**src/rtl/ccff_loader_pkg.sv**
```systemverilog
// Shared types and helpers for the configuration-chain loader.
//   state_t   : loader FSM states
//   words_for : number of input words needed to cover a chain of len bits
package ccff_loader_pkg;

  typedef enum logic [1:0] {
    ST_IDLE,
    ST_SHIFT,
    ST_DONE
  } state_t;

  function automatic int unsigned words_for(input int unsigned len, input int unsigned w);
    return (len + w - 1) / w;
  endfunction

endpackage

```
**src/rtl/ccff_word_serializer.sv**
```systemverilog
// Word buffer for the configuration chain loader. Accepts bitstream words on
// a valid/ready handshake and presents them one bit at a time, LSB first.
// The final word of a pass is truncated so exactly CHAIN_LEN bits are issued.
//   prog_clk, reset   : clock, synchronous active-high reset
//   enable            : loader is in its shift state (words may be taken)
//   clear             : new pass starting, restart the word count
//   s_data/s_valid    : input word stream
//   s_ready           : word accepted on s_valid && s_ready
//   consume           : current bit is being shifted this cycle
//   bit_data          : current bit
//   bit_valid         : buffer holds a bit
//   last_bit_of_word  : current bit is the last one needed from this word
module ccff_word_serializer
  import ccff_loader_pkg::*;
#(
  parameter int CHAIN_LEN = 18,
  parameter int WORD_W    = 8
) (
  input  logic              prog_clk,
  input  logic              reset,
  input  logic              enable,
  input  logic              clear,
  input  logic [WORD_W-1:0] s_data,
  input  logic              s_valid,
  output logic              s_ready,
  input  logic              consume,
  output logic              bit_data,
  output logic              bit_valid,
  output logic              last_bit_of_word
);

  localparam int NUM_WORDS = words_for(CHAIN_LEN, WORD_W);
  localparam int REM       = CHAIN_LEN % WORD_W;
  localparam int LAST_IDX  = (REM == 0) ? WORD_W - 1 : REM - 1;
  localparam int IW        = (WORD_W > 1) ? $clog2(WORD_W) : 1;
  localparam int WCW       = $clog2(NUM_WORDS + 1);

  logic [WORD_W-1:0] buf_q;
  logic [IW-1:0]     idx_q;
  logic              full_q;
  logic [WCW-1:0]    wc_q;
  logic              final_word;
  logic              load;

  // Once every word of the pass has been taken, the buffer holds the final
  // (possibly truncated) word and no further words are accepted.
  assign final_word       = (wc_q == WCW'(NUM_WORDS));
  assign bit_valid        = full_q;
  assign bit_data         = buf_q[0];
  assign last_bit_of_word = full_q &&
                            (idx_q == (final_word ? IW'(LAST_IDX) : IW'(WORD_W - 1)));

  // Ready while empty, or while the last bit of a word leaves, so that words
  // can follow each other with no bubble.
  assign s_ready = enable && (full_q ? (last_bit_of_word && consume && !final_word)
                                     : !final_word);
  assign load    = s_valid && s_ready;

  always_ff @(posedge prog_clk) begin
    if (reset) begin
      buf_q  <= '0;
      idx_q  <= '0;
      full_q <= 1'b0;
      wc_q   <= '0;
    end else if (clear) begin
      idx_q  <= '0;
      full_q <= 1'b0;
      wc_q   <= '0;
    end else if (load) begin
      buf_q  <= s_data;
      idx_q  <= '0;
      full_q <= 1'b1;
      wc_q   <= wc_q + WCW'(1);
    end else if (consume && full_q) begin
      if (last_bit_of_word) begin
        full_q <= 1'b0;
      end else begin
        buf_q <= buf_q >> 1;
        idx_q <= idx_q + IW'(1);
      end
    end
  end

endmodule

```
**src/rtl/ccff_chain_loader.sv**
```systemverilog
// Configuration-chain driver. Serialises a word stream onto ccff_head with a
// matching shift enable for the chain's clock gate. A verify pass re-shifts
// the bitstream and compares the bits returning on ccff_tail.
//   prog_clk, reset  : clock, synchronous active-high reset
//   start, verify    : begin a pass (verify=1 compares while reloading)
//   s_data/s_valid/s_ready : bitstream word stream, LSB first
//   ccff_head/ccff_tail    : chain serial in / out
//   chain_shift_en   : chain advances at the edge ending a cycle with this high
//   busy, done       : pass in progress / one-cycle end-of-pass pulse
//   error            : sticky verify mismatch flag, cleared by start
//   mismatch_cnt     : mismatches seen in the last verify pass
module ccff_chain_loader
  import ccff_loader_pkg::*;
#(
  parameter int CHAIN_LEN = 18,
  parameter int WORD_W    = 8
) (
  input  logic                           prog_clk,
  input  logic                           reset,
  input  logic                           start,
  input  logic                           verify,
  input  logic [WORD_W-1:0]              s_data,
  input  logic                           s_valid,
  output logic                           s_ready,
  output logic                           ccff_head,
  input  logic                           ccff_tail,
  output logic                           chain_shift_en,
  output logic                           busy,
  output logic                           done,
  output logic                           error,
  output logic [$clog2(CHAIN_LEN+1)-1:0] mismatch_cnt
);

  localparam int CW = $clog2(CHAIN_LEN + 1);

  state_t        state_q;
  logic          verify_q;
  logic [CW-1:0] bit_cnt_q;
  logic          last_shift_q;
  logic          ser_bit;
  logic          ser_valid;
  logic          ser_last;
  logic          consume;
  logic          final_issue;

  assign consume     = (state_q == ST_SHIFT) && ser_valid;
  assign final_issue = consume && ser_last && (bit_cnt_q == CW'(CHAIN_LEN - 1));

  ccff_word_serializer #(
    .CHAIN_LEN (CHAIN_LEN),
    .WORD_W    (WORD_W)
  ) u_ser (
    .prog_clk         (prog_clk),
    .reset            (reset),
    .enable           (state_q == ST_SHIFT),
    .clear            ((state_q == ST_IDLE) && start),
    .s_data           (s_data),
    .s_valid          (s_valid),
    .s_ready          (s_ready),
    .consume          (consume),
    .bit_data         (ser_bit),
    .bit_valid        (ser_valid),
    .last_bit_of_word (ser_last)
  );

  // ccff_head/chain_shift_en are the registered image of the serializer bit,
  // so the physical shift happens the cycle after a bit is consumed. The pass
  // ends once that final registered shift has been driven.
  always_ff @(posedge prog_clk) begin
    if (reset) begin
      state_q        <= ST_IDLE;
      verify_q       <= 1'b0;
      bit_cnt_q      <= '0;
      last_shift_q   <= 1'b0;
      ccff_head      <= 1'b0;
      chain_shift_en <= 1'b0;
      busy           <= 1'b0;
      done           <= 1'b0;
      error          <= 1'b0;
      mismatch_cnt   <= '0;
    end else begin
      done <= 1'b0;
      case (state_q)
        ST_IDLE: begin
          if (start) begin
            state_q      <= ST_SHIFT;
            verify_q     <= verify;
            bit_cnt_q    <= '0;
            last_shift_q <= 1'b0;
            mismatch_cnt <= '0;
            error        <= 1'b0;
            busy         <= 1'b1;
          end
        end
        ST_SHIFT: begin
          chain_shift_en <= consume;
          last_shift_q   <= final_issue;
          if (consume) begin
            ccff_head <= ser_bit;
            bit_cnt_q <= bit_cnt_q + CW'(1);
          end
          // Tail is sampled before the shift edge: it carries the bit that
          // was loaded at the same position on the previous pass.
          if (chain_shift_en && verify_q && (ccff_tail != ccff_head)) begin
            error        <= 1'b1;
            mismatch_cnt <= mismatch_cnt + CW'(1);
          end
          if (last_shift_q) begin
            state_q <= ST_DONE;
            done    <= 1'b1;
          end
        end
        ST_DONE: begin
          state_q <= ST_IDLE;
          busy    <= 1'b0;
        end
        default: state_q <= ST_IDLE;
      endcase
    end
  end

endmodule

```
**config.mk**
```make
export PLATFORM = ihp-sg13g2
export DESIGN_NAME = ccff_chain_loader
export DESIGN_NICKNAME = d
export VERILOG_FILES = /design/src/rtl/ccff_loader_pkg.sv /design/src/rtl/ccff_word_serializer.sv /design/src/rtl/ccff_chain_loader.sv
export SDC_FILE = /design/constraint.sdc
export NUM_CORES = 1
export LEC_CHECK = 0
export BUFFER_PORTS_ARGS = -buffer_cell sg13g2_buf_2
export CAP_MARGIN = 20
export CELL_PAD_IN_SITES_DETAIL_PLACEMENT = 1
export CELL_PAD_IN_SITES_GLOBAL_PLACEMENT = 1
export CORE_MARGIN = 20
export CORE_UTILIZATION = 49
export DETAILED_ROUTE_END_ITERATION = 8
export GPL_TIMING_DRIVEN = 0
export PLACE_DENSITY = 0.88
export SKIP_LAST_GASP = 1
export SYNTH_ARGS = -nofsm -noshare
export SYNTH_HDL_FRONTEND = slang
export SYNTH_SLANG_ARGS = --single-unit
```
**constraint.sdc**
```tcl
create_clock -name prog_clk -period 2.7 [get_ports prog_clk]
set_input_delay 0.135 -clock prog_clk [delete_from_list [all_inputs] [get_ports prog_clk]]
set_output_delay 0.135 -clock prog_clk [all_outputs]
set_load 0.1 [all_outputs]
```
==> qor.yml, run 1 <==
outcome:
  status: "finished, final reports clean"
synthesis:
  ys_top_cells_by_area: "dfrbpq_1, a21oi_1, a221oi_1, nand2_1, nor2_1"
  synth_cells: 176
  synth_top_area_cell: "dfrbpq_1"
  synth_top_area_frac: 0.532
  yosysWarnings: 1
  ys_seq_area_frac: 0.532
  syn_area_sq_um: 3040
  ys_types: 28
  synth.avg_cell_area_sq_um: 17.3
  synth_seq_cells: 33
floorplanning:
  rows: 20
  tap_cells: 0
  ioPinCount: 25
  die_area_sq_um: 14100
  die_x_um: 119
  initial_core_util: 0.514
  fp.coreArea_sq_um: 5910
  fp.dieH_um: 119
setup_path:
  cp.required_ns: 2.78
  crit_chain: "nand2b_1, a221oi_1, and2_1, buf_8, buf_16, buf_1, a21oi_2, a221oi_1"
  rrSetupSlack_ns: 1.27
  crit_path_frequent_cell: "a221oi_1"
  critPathMaxFanout: 8
  r2r-start: "state_q[1]"
  crit_path_end_kind: "flop"
  crit_family: "compound AO/OA/AOI/OAI gates"
  max_stage_delay_ns: 0.24
  r2r_end: "u_ser.buf_q[4]"
  path_class: "reg2reg"
  cp_slowest_cell: "dfrbpq_1"
  rr_worst_depth: 8
  cp-start-kind: "flop"
  critPathBufInv: 3
  worstPathArrival_ns: 1.51
place:
  hpwl_mm: 4.48
  gp_congestion: 0.476
  placedCellCount: 239
  io_buffers: 24
drt:
  viasPerCell: 5.28
  ant_nets: 0
  first_iter_violations: 67
  wl_per_cell_um: 22.5
  drcViolationCount: 0
  firstDrtPassIters: 4
  wirelength_mm: 5.73
  num_vias: 1347
grt:
  grtUsagemetal2: 0.171
  grtUsagemetal3: 0.0841
  grt_busiest_layer: "Metal2"
  use_metal4: 0
  grt_max_degree: 9
  track_usage: 0.0608
  grt_pass1_wl_mm: 9.25
  grt_pass1_vias: 1429
  antenna_found_initial: 0
  overflow: 0
clocking:
  cts_buffer_depth: 2
  clkLatencyLatePin_ns: 0.22
  cts.clk_slew.worst_paths_ns: 0.04
  ctsHtreeMaxLevel: 3
  cts-buffers-inserted: 9
  post-cts-setup-buffers: 0
  cts_tree: "done"
  clock-sinks: 33
  hold_buffers: 0
  cts_resized: 0
  root_buffer: "buf_4"
pwr:
  cellPowerDensity_nw_per_um2: 270
  peakVddDrop_v: 0.00173
  power_leakage_nw: 125
worst_hold_path:
  holdPathEnd: "done"
  hold_path.class: "in2reg"
  holdPathStages: 2
  worstHoldStart: "reset"
timing:
  whs_ns: 0.0732
  tightest_slew_ns: 0.229
  min_period_ns: 1.43
  rsz0062_at_grt: "false"
  fin_skew_ns: 0.00444
  setup_viol_count_final: 0
  finalSetupTns_ns: 0
  drv_fanout: 0
  finalMaxSlewViolations: 0
  timing.final.hold_violations: 0
  clock.fmax_ghz: 0.701
  finalCritPeriodShare: 0.528
  relSlewSlack: 0.909
layout:
  drive_gt1_frac: 0.169
  fin_cells: 255
  fin_nets: 264
  antenna_cells: 0
  area_growth_pct: 22.0
  final_util: 0.627
  mostFrequentLayoutCells: "dfrbpq_1, tiehi, buf_2"
job:
  maxCapViolations: 0
==> power by group <==
part	switching (W)	internal (W)
sequential	0.00000592	0.000676
clock	0.000122	0.000130
combinational	0.0000418	0.0000252
total	0.000169	0.000830
==> cells by family (layout without fill, tap and decap cells) <==
kind of cell,count (synthesis),in the layout,share of synthesized area
XOR/XNOR,9,9,0.0430
flip-flops,33,33,0.532
multiplexers,3,3,0.0179
buffers and inverters,21,68,0.0621
AO/OA/AOI/OAI,39,39,0.144
AND/OR/NAND/NOR,70,70,0.198
other,1,33,0.00239
==> synthesized netlist by cell type <==
master / count
and3_1: 1
a21oi_2: 6
buf_2: 2
dfrbpq_1: 33
nand3_1: 4
nor2_1: 15
inv_1: 12
nand4_1: 3
buf_1: 5
nand3b_1: 3
buf_8: 1
or3_1: 1
nor2b_1: 3
nor3_1: 4
and2_1: 8
nor4_1: 2
xor2_1: 6
xnor2_1: 3
or2_1: 3
a21oi_1: 16
o21ai_1: 7
a221oi_1: 9
a21o_1: 1
nand2b_1: 5
tiehi: 1
nand2_1: 18
mux2_1: 3
buf_16: 1
==> through the flow <==
stage / worst slack [ns] / cell area, sq um / power (W)
after global placement: 1.52 / 3490 / 0.000750
final: 1.27 / 3710 / 0.00100
after CTS: 1.25 / 3710 / 0.00100
after detailed placement: 1.26 / 3540 / 0.000755
after global routing: 1.15 / 3710 / 0.00103
after floorplan: 0.626 / 3270 / 0.000734
==> final cells by class <==
type	instances	area [sq um]
plain buffers	9	123
clock buffers	9	131
clock inverters	7	38.1
fillers	414	2210
inverters	12	65.3
multi-input cells	121	1230
flip-flops and latches	33	1620
tie cells	33	240
repair buffers	31	269
==> sequential cells by signal, summed over array words and instances (netlist names) <==
register	count
state_q	2
u_ser.wc_q	2
verify_q	1
u_ser.idx_q	3
u_ser.buf_q	8
ccff_head	1
done	1
chain_shift_en	1
busy	1
u_ser.bit_valid	1
error	1
last_shift_q	1
bit_cnt_q	5
mismatch_cnt	5
==> worst max-delay path by stage <==
| stage | startpoint | end | slack [ns] | cells after the start |
|---|---|---|---|---|
| after global routing | state_q[1] | u_ser.buf_q[2] | 1.15 | 8 |
| final | state_q[1] | u_ser.buf_q[4] | 1.27 | 8 |
| after detailed placement | state_q[1] | u_ser.buf_q[3] | 1.26 | 8 |
| after floorplan | u_ser.idx_q[1] | u_ser.buf_q[6] | 0.63 | 7 |
| after CTS | state_q[1] | u_ser.buf_q[4] | 1.25 | 8 |
| after global placement | state_q[0] | mismatch_cnt[1] | 1.52 | 6 |
==> layer usage <==
layer / vias up / routed length (um)
Metal5: - / 0
Metal4: 0 / 61
Metal3: 12 / 2280
Metal2: 589 / 3400
Metal1: 746 / -
Note: power is estimated with default switching activity, not from simulation.
==> run 2, diff against run 1 <==
Settings changed: ABC_AREA from default to 1, CORE_UTILIZATION 49 to 45, PLACE_DENSITY 0.88 to 0.83.
Clock period 2.7 ns to 1.4 ns, I/O delays scaled along.
==> qor.yml, run 2 <==
synthesis:
  synth_top_area_cell: "dfrbpq_1"
  ys_types: 22
  synth_seq_cells: 33
  synth_cells: 200
  yosysMostFrequentCell: "dfrbpq_1"
  synth_top_area_frac: 0.531
  ys_top_cells_by_count: "dfrbpq_1, inv_1, nand2_1"
  synth.avg_cell_area_sq_um: 15.2
  ys_top_cells_by_area: "dfrbpq_1, a21oi_1, nand2_1, nand3_1, inv_1"
  ys.flop_type: "dfrbpq_1"
  yosysWarnings: 1
  syn_area_sq_um: 3050
  ys_seq_area_frac: 0.531
drt:
  num_vias: 1466
  wl_per_cell_um: 20.0
  firstDrtPassIters: 4
  drcViolationCount: 0
  ant_nets: 0
  viasPerCell: 5.24
  wirelength_mm: 5.59
  first_iter_violations: 29
pwr:
  switching_share: 0.174
  cellPowerDensity_nw_per_um2: 513
  power_leakage_nw: 153
  p_seq_frac: 0.678
  internal_power_w: 0.00161
  p_clk_frac: 0.250
  total_power_w: 0.00194
  peakVddDrop_v: 0.00319
  p_comb_frac: 0.072
  p_sw_w: 0.000338
setup_path:
  path_class: "reg2reg"
  cp_slowest_cell: "dfrbpq_2"
  crit_chain: "nand2_2, inv_2, o21ai_1, nand2_2, nand2_2, buf_4, nand3_1, buf_4, buf_8, buf_8, buf_4, nand2_2, nor3_1"
  critPathMaxFanout: 8
  cp-start-kind: "flop"
  worstPathArrival_ns: 1.42
  cp.required_ns: 1.49
  crit_path_end_kind: "flop"
  crit_path_frequent_cell: "nand2_2"
  max_stage_delay_ns: 0.20
floorplanning:
  rows: 21
  initial_core_util: 0.468
  tap_cells: 0
  fp.coreArea_sq_um: 6520
  fp.dieH_um: 122
  die_x_um: 122
  die_area_sq_um: 15000
  ioPinCount: 25
timing:
  timing.final.hold_violations: 0
  drv_fanout: 0
  finalMaxSlewViolations: 0
  fin_ws_ns: 0.0687
  whs_ns: 0.0136
  relSlewSlack: 0.914
  setup_viol_count_final: 0
  tightest_slew_ns: 0.216
  min_period_ns: 1.33
  finalCritPeriodShare: 0.951
  clock.fmax_ghz: 0.751
  fin_skew_ns: 0.00482
layout:
  final_cell_area_sq_um: 3780
  area_growth_pct: 24.2
  antenna_cells: 0
  largest_reg_flops: 8
  reg.largest.list: "u_ser.buf_q (8), bit_cnt_q (5), mismatch_cnt (5)"
  layout_commonest_cell: "tiehi"
  regMostFlops: "u_ser.buf_q"
  drive_gt1_frac: 0.225
  mostFrequentLayoutCells: "tiehi, inv_1, dfrbpq_1"
  num-fill-cells: 477
  fin_nets: 289
place:
  place_area_sq_um: 3550
  hpwl_mm: 4.36
  gp_congestion: 0.492
  dp_slack_ns: -0.262
  io_buffers: 23
grt:
  antenna_found_initial: 0
  grt_pass1_wl_mm: 9.11
  overflow: 0
  grt_pass1_vias: 1543
  grt_max_degree: 9
  track_usage: 0.0554
clocking:
  cts.clk_slew.worst_paths_ns: 0.04
  ctsHtreeMaxLevel: 3
  cts_tree: "done"
  clkLatencyLatePin_ns: 0.22
  clock-sinks: 33
  post-cts-setup-buffers: 0
  cts-buffers-inserted: 9
  cts_buffer_depth: 2
  root_buffer: "buf_4"
outcome:
  status: "finished, final reports clean"
job:
  maxCapViolations: 0
worst_hold_path:
  hold_path.class: "in2reg"
==> run 2: changes by cell type after synthesis, moves of 4 or more <==
cell      previous run  this run
nand2b_1             5         0
nor3_1               4        11
nand2_2              0         8
inv_1               12        25
xor2_1               6         2
nand4_1              3         8
o21ai_1              7        11
and2_1               8         1
nand2_1             18        25
a21oi_1             16        23
a21oi_2              6         0
a221oi_1             9         0
nand3_1              4        19
==> run 2: cells by family after synthesis <==
group	count (synthesis)	share of synthesized area
DFF	33	0.531
xor gates and xnor gates	4	0.0191
other	1	0.00238
buffers and inverters	34	0.0762
AOI/OAI and AO/OA	34	0.101
and+or+nand+nor	94	0.270
==> run 2: timing repair <==
action | CTS | global route
hold buffers | 0 | 0
gates resized for setup | 9 | 9
setup endpoints to repair | 12 | 10
==> run 2: path summary, 6_finish.rpt <==
path / depth (start not counted) / slack [ns] / endpoint / start
hold / removal: 2 / 0.01 / busy / reset
setup reg to reg: 13 / 0.07 / u_ser.idx_q[0] / u_ser.wc_q[0]
hold reg to reg: 2 / 0.30 / verify_q / verify_q
setup / recovery: 13 / 0.07 / u_ser.idx_q[0] / u_ser.wc_q[0]
==> run 2: cell type report <==
cell class | count | area [sq um] | area share
clock buffers | 9 | 131 | 0.0345
plain buffers | 6 | 74.4 | 0.0197
multi-input cells | 132 | 1200 | 0.316
clock inverters | 7 | 38.1 | 0.0101
inverters | 28 | 160 | 0.0422
tie cells | 33 | 240 | 0.0633
repair buffers | 32 | 323 | 0.0853
flip-flops and latches | 33 | 1620 | 0.429
==> run 2: worst max-delay path: cells and delay by family, from the launching register on <==
| family | cells | cell delay [ns] |
|---|---|---|
| buf+inv | 6 | 0.51 |
| simple gates | 6 | 0.41 |
| flops | 1 | 0.20 |
| compound gates | 1 | 0.07 |
==> run 2: per-layer routing <==
metal,track usage,routed length [um],vias up
Metal1,-,-,806
Metal2,0.144,3050,642
Metal3,0.0847,2460,18
Metal4,0,88,0
Metal5,0,0,-
==> run 2: power by group through the flow <==
stage	clock [W]	sequential (W)	combinational (W)
2_1_floorplan	0	0.00134	0.0000788
3_3_place_gp	0	0.00133	0.000125
3_5_place_dp	0	0.00133	0.000131
4_1_cts	0.000502	0.00132	0.000135
5_1_grt	0.000542	0.00132	0.000155
6_report	0.000486	0.00132	0.000139
==> run 2: per-stage QoR <==
| step | setup TNS (ns) | std cells | util |
|---|---|---|---|
| global placement | 0 | 255 | 0.535 |
| finish | 0 | 280 | 0.581 |
| global route | -0.191 | 280 | 0.581 |
| detailed placement | -2.44 | 264 | 0.545 |
| CTS | 0 | 280 | 0.575 |
| floorplan | 0 | 232 | - |
==> run 3, diff against run 2 <==
Settings changed: MAX_ROUTING_LAYER from default to Metal4, SETUP_SLACK_MARGIN from default to 0.05, SYNTH_HIERARCHICAL from default to 1.
==> qor.yml, run 3 <==
outcome:
  status: "finished, final reports clean"
setup_path:
  cp-start-kind: "flop"
  cp_slowest_cell: "dfrbpq_2"
  critPathBufInv: 5
  rrSetupSlack_ns: 0.1
  critPathMaxFanout: 8
  crit_chain: "inv_4, nand2_2, nor2b_2, nand3_1, nand2_2, nand3_1, buf_4, buf_8, nand2_2, nand2_2, buf_8, buf_16, nand2_2, nand2_2, nor2_2"
  path_class: "reg2reg"
  cp.required_ns: 1.51
  crit_path_frequent_cell: "nand2_2"
  worstPathArrival_ns: 1.41
  crit_family: "simple AND/OR/NAND/NOR gates"
  max_stage_delay_ns: 0.20
  crit_path_end_kind: "flop"
place:
  gp_congestion: 0.601
  dp_slack_ns: -0.373
  io_buffers: 24
  hpwl_mm: 4.31
drt:
  first_iter_violations: 31
  wl_per_cell_um: 18.7
  firstDrtPassIters: 4
  wirelength_mm: 5.91
  drcViolationCount: 0
  num_vias: 1557
  viasPerCell: 4.91
  ant_nets: 0
floorplanning:
  rows: 21
  tap_cells: 0
  fp.dieH_um: 125
  initial_core_util: 0.484
  die_x_um: 125
  die_area_sq_um: 15600
  ioPinCount: 25
  fp.coreArea_sq_um: 6710
synthesis:
  ys_seq_area_frac: 0.498
  yosysMostFrequentCell: "nand2_1"
  ys_types: 27
  ys_top_cells_by_area: "dfrbpq_1, nand2_1, nor2_1, inv_1, nand2_2"
  synth_top_area_frac: 0.498
  ys_top_cells_by_count: "nand2_1, dfrbpq_1, inv_1, nor2_1"
  ys.flop_type: "dfrbpq_1"
  synth.avg_cell_area_sq_um: 14.4
  synth_cells: 225
  syn_area_sq_um: 3240
  synth_top_area_cell: "dfrbpq_1"
  synth_seq_cells: 33
  yosysWarnings: 4
layout:
  area_growth_pct: 27.4
  mostFrequentLayoutCells: "inv_1, nand2_1, tiehi"
  drive_gt1_frac: 0.252
  fin_nets: 326
  largest_reg_flops: 8
  final_util: 0.616
  reg.largest.list: "u_ser/buf_q (8), bit_cnt_q (5), mismatch_cnt (5)"
  antenna_cells: 0
  regMostFlops: "u_ser/buf_q"
clocking:
  cts_tree: "done"
  ctsHtreeMaxLevel: 3
  root_buffer: "buf_4"
  cts.clk_slew.worst_paths_ns: 0.04
  cts_buffer_depth: 2
  clkLatencyLatePin_ns: 0.22
  cts-buffers-inserted: 9
  clock-sinks: 33
grt:
  grt_pass1_vias: 1670
  grt_max_degree: 9
  antenna_found_initial: 0
  grt_pass1_wl_mm: 9.83
  overflow: 0
  track_usage: 0.0777
pwr:
  total_power_w: 0.00198
  peakVddDrop_v: 0.00484
  power_leakage_nw: 145
  cellPowerDensity_nw_per_um2: 479
timing:
  rsz0062_at_grt: "true"
  tightest_slew_ns: 0.257
  timing.final.hold_violations: 0
  finalSetupTns_ns: 0
  drv_fanout: 0
  min_period_ns: 1.30
  relSlewSlack: 0.898
  finalMaxSlewViolations: 0
  whs_ns: 0.0449
  fin_ws_ns: 0.0967
  setup_viol_count_final: 0
  clock.fmax_ghz: 0.767
  finalCritPeriodShare: 0.931
  fin_skew_ns: 0.00415
job:
  maxCapViolations: 0
worst_hold_path:
  hold_path.class: "in2reg"
[run 3: area by class of cell]
cell class	count	area, sq um
buffer	5	81.6
clock inverter	7	38.1
fill	488	2570
clock buffer	9	131
inverter	34	200
timing repair buffer	45	468
multi-input combinational	151	1350
tie	33	240
sequential	33	1630
[run 3: where the power goes]
part	switching, W	internal [W]
clock network	0.000244	0.000250
registers	0.00000991	0.00130
logic	0.000103	0.0000692
[run 3: repair_timing]
action,in CTS,in global routing
cloned,0,0
endpoints found under the hold margin,1,1
hold buffers,1,1
setup buffers,7,7
endpoints found under the setup margin,14,13
gates resized for setup,11,10
pin swaps,2,4
[run 3: kinds of logic (layout without fill, tap and decap cells)]
group | count (synthesis) | count (layout) | share of synthesized area
and+or+nand+nor | 117 | 117 | 0.307
buffers and inverters | 39 | 100 | 0.0856
DFF | 33 | 33 | 0.498
AOI/OAI and AO/OA | 31 | 31 | 0.0912
xor gates and xnor gates | 3 | 3 | 0.0134
other | 2 | 33 | 0.00447
[run 3: worst register-to-register path: stages, from the launching register on]
cell and delay [ns]:
dfrbpq_2 0.20, inv_4 0.03, nand2_2 0.07, nor2b_2 0.08, nand3_1 0.11, nand2_2 0.06, nand3_1 0.08, buf_4 0.09
buf_8 0.07, nand2_2 0.03, nand2_2 0.07, buf_8 0.09, buf_16 0.07, nand2_2 0.03, nand2_2 0.05, nor2_2 0.04
[run 3: metal layers]
metal | wire [um] | track usage | share of wire | up-vias
Metal5 | 0 | - | 0 | -
Metal4 | 32 | 0 | 0.0054 | 0
Metal3 | 2400 | 0.0837 | 0.41 | 10
Metal2 | 3480 | 0.148 | 0.59 | 677
Metal1 | - | - | - | 870
[run 3: per-stage QoR]
step / cell area [sq um] / std cells
final: 4130 / 317
after global routing: 4130 / 317
after CTS: 3990 / 309
after detailed placement: 3720 / 285
after global placement: 3690 / 280
after floorplan: 3470 / 256
[run 3: final timing paths]
path                   from             end  cells past startpoint
max              state_q[1]  u_ser/buf_q[2]                     15
min               s_data[7]  u_ser/buf_q[7]                      3
max reg2reg      state_q[1]  u_ser/buf_q[2]                     15
min reg2reg  u_ser/buf_q[0]       ccff_head                      2
